### src/rtl/serial_adder_ctrl.sv
// -----------------------------------------------------------------------------
// serial_adder_ctrl
//
// Bit-serial adder: datapath plus controller. Two WIDTH-bit operands are
// captured on an accepted start, then added LSB-first one bit per clock through
// a single full-adder slice. The running carry lives in a 1-bit register. Each
// sum bit is shifted into the result register from the MSB end. Completion is
// flagged with a one-cycle done pulse.
//
// Ports:
//   clk    - system clock, all state changes on the rising edge
//   rst    - synchronous, active-high reset (priority over everything)
//   start  - begin an addition; only looked at while idle
//   a, b   - WIDTH-bit operands, captured on the accept edge
//   cin    - initial carry-in, captured on the accept edge
//   sum    - result register, holds the last completed sum
//   cout   - final carry-out, held alongside sum
//   busy   - high while bits are being processed
//   done   - one-cycle pulse when sum/cout are valid
// -----------------------------------------------------------------------------
module serial_adder_ctrl #(
  parameter int WIDTH = 8,
  parameter int CW    = 4
) (
  input  logic             clk,
  input  logic             rst,
  input  logic             start,
  input  logic [WIDTH-1:0] a,
  input  logic [WIDTH-1:0] b,
  input  logic             cin,
  output logic [WIDTH-1:0] sum,
  output logic             cout,
  output logic             busy,
  output logic             done
);

  typedef enum logic [1:0] {
    IDLE = 2'd0,
    RUN  = 2'd1,
    DONE = 2'd2
  } state_e;

  localparam logic [CW-1:0] LastCount = CW'(WIDTH - 1);

  state_e           state_q, state_d;
  logic [WIDTH-1:0] aSh_q, aSh_d;
  logic [WIDTH-1:0] bSh_q, bSh_d;
  logic             carry_q, carry_d;
  logic [CW-1:0]    count_q, count_d;
  logic [WIDTH-1:0] sum_q, sum_d;
  logic             cout_q, cout_d;

  logic             sliceSum;
  logic             sliceCarry;
  logic             lastBit;

  // The single full-adder slice always looks at the LSBs of the operand
  // shift registers and at the carry flop's q; its carry output is the
  // carry flop's d while running.
  assign sliceSum   = aSh_q[0] ^ bSh_q[0] ^ carry_q;
  assign sliceCarry = (aSh_q[0] & bSh_q[0]) | (aSh_q[0] & carry_q) | (bSh_q[0] & carry_q);
  assign lastBit    = (count_q == LastCount);

  // All state, including the datapath registers, updates here. Reset is
  // synchronous and wipes any partial result.
  always_ff @(posedge clk) begin
    if (rst) begin
      state_q <= IDLE;
      aSh_q   <= '0;
      bSh_q   <= '0;
      carry_q <= 1'b0;
      count_q <= '0;
      sum_q   <= '0;
      cout_q  <= 1'b0;
    end else begin
      state_q <= state_d;
      aSh_q   <= aSh_d;
      bSh_q   <= bSh_d;
      carry_q <= carry_d;
      count_q <= count_d;
      sum_q   <= sum_d;
      cout_q  <= cout_d;
    end
  end

  // Next-state logic. start only matters in IDLE; DONE always lasts a single
  // cycle, so a start seen there is dropped rather than queued.
  always_comb begin
    state_d = state_q;
    case (state_q)
      IDLE:    if (start) state_d = RUN;
      RUN:     if (lastBit) state_d = DONE;
      DONE:    state_d = IDLE;
      default: state_d = IDLE;
    endcase
  end

  // Datapath next values. The counter holds at its final value on the last
  // bit instead of incrementing, so it never wraps even when 2^CW == WIDTH.
  always_comb begin
    aSh_d   = aSh_q;
    bSh_d   = bSh_q;
    carry_d = carry_q;
    count_d = count_q;
    sum_d   = sum_q;
    cout_d  = cout_q;
    case (state_q)
      IDLE: begin
        if (start) begin
          aSh_d   = a;
          bSh_d   = b;
          carry_d = cin;
          count_d = '0;
        end
      end
      RUN: begin
        carry_d = sliceCarry;
        sum_d   = {sliceSum, sum_q[WIDTH-1:1]};
        aSh_d   = {1'b0, aSh_q[WIDTH-1:1]};
        bSh_d   = {1'b0, bSh_q[WIDTH-1:1]};
        if (lastBit) begin
          cout_d = sliceCarry;
        end else begin
          count_d = count_q + CW'(1);
        end
      end
      default: begin
      end
    endcase
  end

  // Status outputs are pure decodes of the registered state, so there is no
  // combinational path from start to busy/done.
  always_comb begin
    busy = (state_q == RUN);
    done = (state_q == DONE);
  end

  assign sum  = sum_q;
  assign cout = cout_q;

endmodule

### config.mk
export PLATFORM = ihp-sg13g2
export DESIGN_NAME = serial_adder_ctrl
export DESIGN_NICKNAME = d
export VERILOG_FILES = /design/src/rtl/serial_adder_ctrl.sv
export SDC_FILE = /design/constraint.sdc
export NUM_CORES = 1
export LEC_CHECK = 0
export ABC_CLOCK_PERIOD_IN_PS = 1400
export BUFFER_PORTS_ARGS = -buffer_cell sg13g2_buf_2
export CAP_MARGIN = 20
export CELL_PAD_IN_SITES_DETAIL_PLACEMENT = 2
export CELL_PAD_IN_SITES_GLOBAL_PLACEMENT = 2
export CORE_ASPECT_RATIO = 1.75
export CORE_MARGIN = 20
export CORE_UTILIZATION = 37
export DETAILED_ROUTE_END_ITERATION = 8
export GPL_TIMING_DRIVEN = 0
export HOLD_SLACK_MARGIN = 0.15
export PLACE_DENSITY = 0.88
export SLEW_MARGIN = 10
export SYNTH_ARGS = -nofsm -noshare
export SYNTH_HDL_FRONTEND = slang
export SYNTH_SLANG_ARGS = --single-unit
### constraint.sdc
create_clock -name clk -period 1.4 [get_ports clk]
set_clock_uncertainty 0.2 [all_clocks]
set_input_delay 0.28 -clock clk [delete_from_list [all_inputs] [get_ports clk]]
set_output_delay 0.28 -clock clk [all_outputs]
set_load 0.02 [all_outputs]
==> impl_results.md, run 1 <==
- Placed cells: 240
- Vias per cell: 5.49
- Hold Path Stages: 2
- Clock buffer depth: 2
- DRC Markers: 0
- Mapped Cells: 171
- Fmax: 735 MHz
- Max-Cap Viols: 0
- Starting density of the core: 38.9%
- Share of the synthesized area in the top cell type: 52.8%
- Cts bufs inserted: 9
- Worst r2r dst: aSh_q[2]$_SDFFE_PP0P_
- Finished Layout Cells: 293
- Via count: 1610
- Commonest non-fill, non-tap cell in the layout: dlygate4sd3_1
- Mux cell area share after synthesis: 9.79%
- Setup ws final: 38.5 ps
- Initial drt markers: 93
- Fin Setup TNS: 0 ps
- # Taps: 0
- Hold Path End: aSh_q[0]$_SDFFE_PP0P_
- Max stage delay on crit path: 370 ps
- #FFs+latches synth: 32
- Htree depth: 3
- Post-DP HPWL: 5.02 mm
- CP Launch Type: primary input
- DR WL Metal3: 2.81 mm
- Crit path depth: 5
- Worst-Skew Late Latency: 230 ps
- Metal4 wire len: 121 um
- Total Routed Length: 8.81 mm
- Nets: 315
- Most frequent cells in the layout: 39 x dlygate4sd3_1, 34 x nor2_1, 32 x buf_2, 32 x tiehi, 30 x dfrbpq_1
- Wl on Metal2: 5.87 mm
- Clock root cell: buf_4
- Crit-path leading delay family: buffers and inverters
- Port-buffer cells: 29
- Critical Path AT: 1240 ps
- Crit path launch: rst
- Compound-Gate Fraction of Synth Area: 7.21%
- Final hold vios: 0
- Hold Crit Class: flop to flop
- Status: finished, final reports clean
- Tcrit/Tclk final: 97.2%
- Simple logic cell fraction of the synthesized area: 22.6%
- Setup-failing EPs final: 0
- Drt wl/cell: 30.1 um
- Core area: 7620 um^2
- Max-fanout violation count: 0
- Synth warnings: 1
- CTS tree: done
- Clk slew on worst S/H paths: 40 ps
- Fill cells: 457
- FF-to-FF path depth: 8
- Minimum clock period: 1360 ps
- Post-synthesis xor/xnor area fraction: 0.979%
- Cell Area, Placed: 3520 um^2
- Rows: 30
- Crit path top cell by count: buf_1
- Critical path cell sequence: dlygate4sd3_1 -> buf_1 -> buf_1 -> buf_1 -> nor3_1
- CP Max Fanout: 8
- Synth cell types: 25
- Measured slew at the worst slew-check pin: 204 ps
- CP bufs+invs: 4
- Sequential-to-total area share from yosys stat: 52.8%
- Crit path required time: 1280 ps
- Critical Path End Type: flop
- Global-route wire length before repair: 13.1 mm
- Pre-CTS setup slack: -280 ps
- Crit path max-delay cell type: dlygate4sd3_1
- HP Start: aSh_q[0]$_SDFFE_PP0P_
- DR pass1 iterations: 4
- P_leak: 226 nW
- Slew HR: 91.9%
- Power per cell area: 471 nW/um^2
- Final Slew Violations: 0
- Routability cong.: 0.493
- Yosys top cell by area: dfrbpq_1
- IO Count: 31
- Die Ht: 158 um
- Sink Count: 32
- Top routing layer in use: Metal4
- Share of layout cells above drive strength 1: 21.5%
- Vias in the first global route: 1722
- Largest family of logic cells by synthesized area: simple AND/OR/NAND/NOR gates
- GR Overflow Total: 0
- DIE AREA: 17100 um^2
- RR Startpoint: state_q[1]$_SDFFE_PP0P_
- Initial antenna violation count: 0
- Peak VDD IR: 4280 uV
- ANT nets after route: 0
- Chip width: 108 um
- Post-Syn Area: 2970 um^2
- Syn_area_per_cell: 17.3 um^2
- GRT Total Usage: 7.49%
- Synth top area cells: dfrbpq_1 53%, mux2_1 9.8%, nor2_1 8.8%
- Largest net degree at the start of global routing: 9
- Final instance area: 4460 um^2
- Reg2Reg Setup Slack: 40 ps
- Area growth syn-to-layout: 50.3%
- Setup CP Type: primary input to flop
- ANT cells: 0
## tightest hold or removal path, stage by stage, from the launching register on
cell and delay (ps):
dfrbpq_1 210, nor2_1 70, nor3_1 50
## routing by layer
layer	up-vias	global-route usage (%)
Metal1	813	-
Metal2	775	22.7
Metal3	22	8.60
Metal4	0	0
Metal5	-	0
## worst max-delay path by stage
stage	to	slack [ps]
CTS	busy	20
global placement	busy	120
floorplan	bSh_q[1]$_SDFFE_PP0P_	310
global route	count_q[2]$_SDFFE_PP0P_	-7
detailed placement	bSh_q[2]$_SDFFE_PP0P_	-280
finish	bSh_q[2]$_SDFFE_PP0P_	40
## metrics by stage
step,total power [mW],util [%],hold slack (ps)
2_1_floorplan,1.46,-,82.3
3_3_place_gp,1.51,45.3,90.4
3_5_place_dp,1.52,46.2,94.4
4_1_cts,2.06,57.0,152
5_1_grt,2.17,58.5,155
6_report,2.10,58.5,161
## power breakdown
group,internal [mW],switching [mW]
registers,1.29,0.0222
logic,0.174,0.137
clock network,0.235,0.242
## registers in the layout, summed over array words and instances (netlist names)
signal and count:
sum 8, carry_q 1, count_q 4, aSh_q 8, state_q 2, bSh_q 8, cout 1
## Yosys cell counts
cell type / instances
dfrbpq_1: 32
tiehi: 1
nor2b_1: 4
a221oi_1: 2
nand2_1: 20
inv_1: 4
nand3_1: 2
nand2b_1: 1
a21o_1: 1
o21ai_1: 4
buf_2: 2
buf_8: 1
nor2_1: 36
xnor2_1: 2
nor3_2: 2
a21oi_1: 11
nand3b_1: 1
buf_1: 4
buf_16: 1
inv_2: 1
a21oi_2: 1
mux2_1: 16
nor3_1: 17
buf_4: 3
a22oi_1: 2
## cells by family after synthesis
logic type                after synthesis
AOI/OAI and AO/OA                      21
muxes                                  16
DFF                                    32
and+or+nand+nor                        83
other                                   1
xor gates and xnor gates                2
buffers and inverters                  16
## final cells by class
type | count | area [um^2] | area share, %
Sequential cell | 32 | 1570 | 35.2
Multi-Input combinational cell | 122 | 1230 | 27.6
Timing Repair Buffer | 83 | 1110 | 24.9
Tie cell | 32 | 232 | 5.21
Buffer | 10 | 145 | 3.25
Clock buffer | 9 | 131 | 2.93
Inverter | 5 | 39.9 | 0.895
## timing repair
item,4_1_cts,5_1_grt
endpoints found under the setup margin,10,17
setup buffers,6,0
gates resized for setup,9,16
endpoints found under the hold margin,27,1
hold buffers,38,1
Power figures use the tool's default switching activity.
==> run 2: changes to the inputs <==
Settings changed: CORE_ASPECT_RATIO 1.75 to default.
==> impl_results.md, run 2 (same netlist as run 1, synthesis figures left out) <==
- Routability cong.: 0.478
- DR WL Metal3: 3.52 mm
- Sw Share: 19.3%
- GRT Total Usage: 7.82%
- Power per cell area: 480 nW/um^2
- Port-buffer cells: 29
- Die Ht: 130 um
- CP bufs+invs: 3
- Total Routed Length: 9.42 mm
- Max-Cap Viols: 0
- Max stage delay on crit path: 190 ps
- Critical path cell sequence: buf_1 -> buf_2 -> nor2b_1 -> buf_2
- FF-to-FF path depth: 8
- Total power: 2.09 mW
- Crit path launch: state_q[1]$_SDFFE_PP0P_
- Crit path depth: 4
- Setup-failing EPs final: 0
- Reg2Reg Setup Slack: 50 ps
- Tcrit/Tclk final: 96.8%
- Worst Setup EP: done
- DR pass1 iterations: 4
- Largest net degree at the start of global routing: 9
- Fmax: 738 MHz
- RR Startpoint: state_q[1]$_SDFFE_PP0P_
- # Taps: 0
- Post-DP HPWL: 4.69 mm
- Global-route wire length before repair: 13.5 mm
- Share of layout cells above drive strength 1: 20.8%
- Critical Path AT: 880 ps
- Htree depth: 3
- Hold Crit Class: primary input to flop
- Clock buffer depth: 2
- Metal4 wire len: 438 um
- Crit path max-delay cell type: dfrbpq_2
- Sink Count: 32
- Most frequent cells in the layout: 36 x nor2_1, 35 x buf_2, 34 x dlygate4sd3_1, 32 x tiehi, 30 x dfrbpq_1
- CP Max Fanout: 5
- Cell Area, Placed: 3520 um^2
- Sequential Power Share: 62.9%
- DIE AREA: 16800 um^2
- Comb power frac: 14.3%
- NetSw: 403 uW
- Placed cells: 240
- Measured slew at the worst slew-check pin: 238 ps
- Vias per cell: 5.81
- Initial drt markers: 60
- Crit-path leading delay family: buffers and inverters
- Initial antenna violation count: 0
- Clock root cell: buf_4
- Rows: 22
- DRC Markers: 0
- Internal power: 1.69 mW
- Cts bufs inserted: 9
- Clk slew on worst S/H paths: 40 ps
- Final Slew Violations: 0
- Finished Layout Cells: 293
- P_leak: 216 nW
- Post-layout util: 58.7%
- ANT nets after route: 0
- Via count: 1703
- GR Overflow Total: 0
- Hold Path Stages: 4
- Final hold vios: 0
- Commonest non-fill, non-tap cell in the layout: nor2_1
- Worst-Skew Late Latency: 230 ps
- Final instance area: 4350 um^2
- Clock Power Share: 22.9%
- ANT cells: 0
- IO Count: 31
- Chip width: 130 um
- Core area: 7420 um^2
- Wl on Metal2: 5.47 mm
- Nets: 315
- CP Launch Type: flop
- Crit path required time: 920 ps
- Fill cells: 459
- Setup CP Type: flop to output port
- Critical Path End Type: output port
- Starting density of the core: 40.0%
- Max-fanout violation count: 0
- Slew HR: 90.5%
- Drt wl/cell: 32.2 um
- CTS tree: done
- Worst r2r dst: bSh_q[3]$_SDFFE_PP0P_
- Crit path top cell by count: buf_2
- Area growth syn-to-layout: 46.8%
- Peak VDD IR: 6230 uV
- Vias in the first global route: 1820
- Status: finished, final reports clean
- Minimum clock period: 1360 ps
-- run 2: final cells by class --
type | count | area [um^2] | area share, %
Buffer | 11 | 160 | 3.67
Clock buffer | 9 | 131 | 3.00
Inverter | 5 | 32.7 | 0.750
Multi-Input combinational cell | 122 | 1220 | 28.0
Sequential cell | 32 | 1570 | 36.1
Tie cell | 32 | 232 | 5.33
Timing Repair Buffer | 82 | 1010 | 23.2
-- run 2: power by group through the flow --
stage          registers (mW)  clock network [mW]  logic (mW)
2_1_floorplan            1.32                   0       0.135
3_3_place_gp             1.33                   0       0.182
3_5_place_dp             1.33                   0       0.194
4_1_cts                  1.31               0.476       0.256
5_1_grt                  1.32               0.528       0.322
6_report                 1.31               0.478       0.298
-- run 2: worst min path at each step --
stage	startpoint	endpoint	slack [ps]
after floorplan	count_q[2]$_SDFFE_PP0P_	count_q[2]$_SDFFE_PP0P_	80
after global placement	sum[0]$_SDFFE_PP0P_	sum[0]$_SDFFE_PP0P_	90
after detailed placement	sum[0]$_SDFFE_PP0P_	sum[0]$_SDFFE_PP0P_	100
after CTS	b[1]	bSh_q[1]$_SDFFE_PP0P_	150
after global routing	cin	carry_q$_SDFFE_PP0P_	160
final	b[2]	bSh_q[2]$_SDFFE_PP0P_	160
-- run 2: metal layers --
layer,vias to the layer above,track usage (%),part of all wire [%]
Metal4,0,0,4.6
Metal5,-,0,0
Metal3,50,10.7,37
Metal2,842,22.1,58
Metal1,811,-,-
-- run 2: repair_timing --
action | 4_1_cts | 5_1_grt
resized for setup | 4 | 13
setup endpoints to repair | 11 | 12
setup buffers | 4 | 6
endpoints found under the hold margin | 27 | 0
pin swaps | 0 | 2
hold buffers | 34 | 0
-- run 2: worst min-delay path, delay by kind of cell --
kind	cells	cell delay, ps
buffers and inverters	1	60
and+or+nand+nor	2	110
muxes	1	110
-- run 2: through the flow --
stage | hold WS (ps) | TNS, ps | worst slack (ps)
final | 156 | 0 | 44.8
after global routing | 157 | -114 | -61.3
after CTS | 153 | 0 | 9.85
after detailed placement | 95.9 | -2090 | -283
after global placement | 92.2 | 0 | 132
after floorplan | 82.3 | 0 | 313
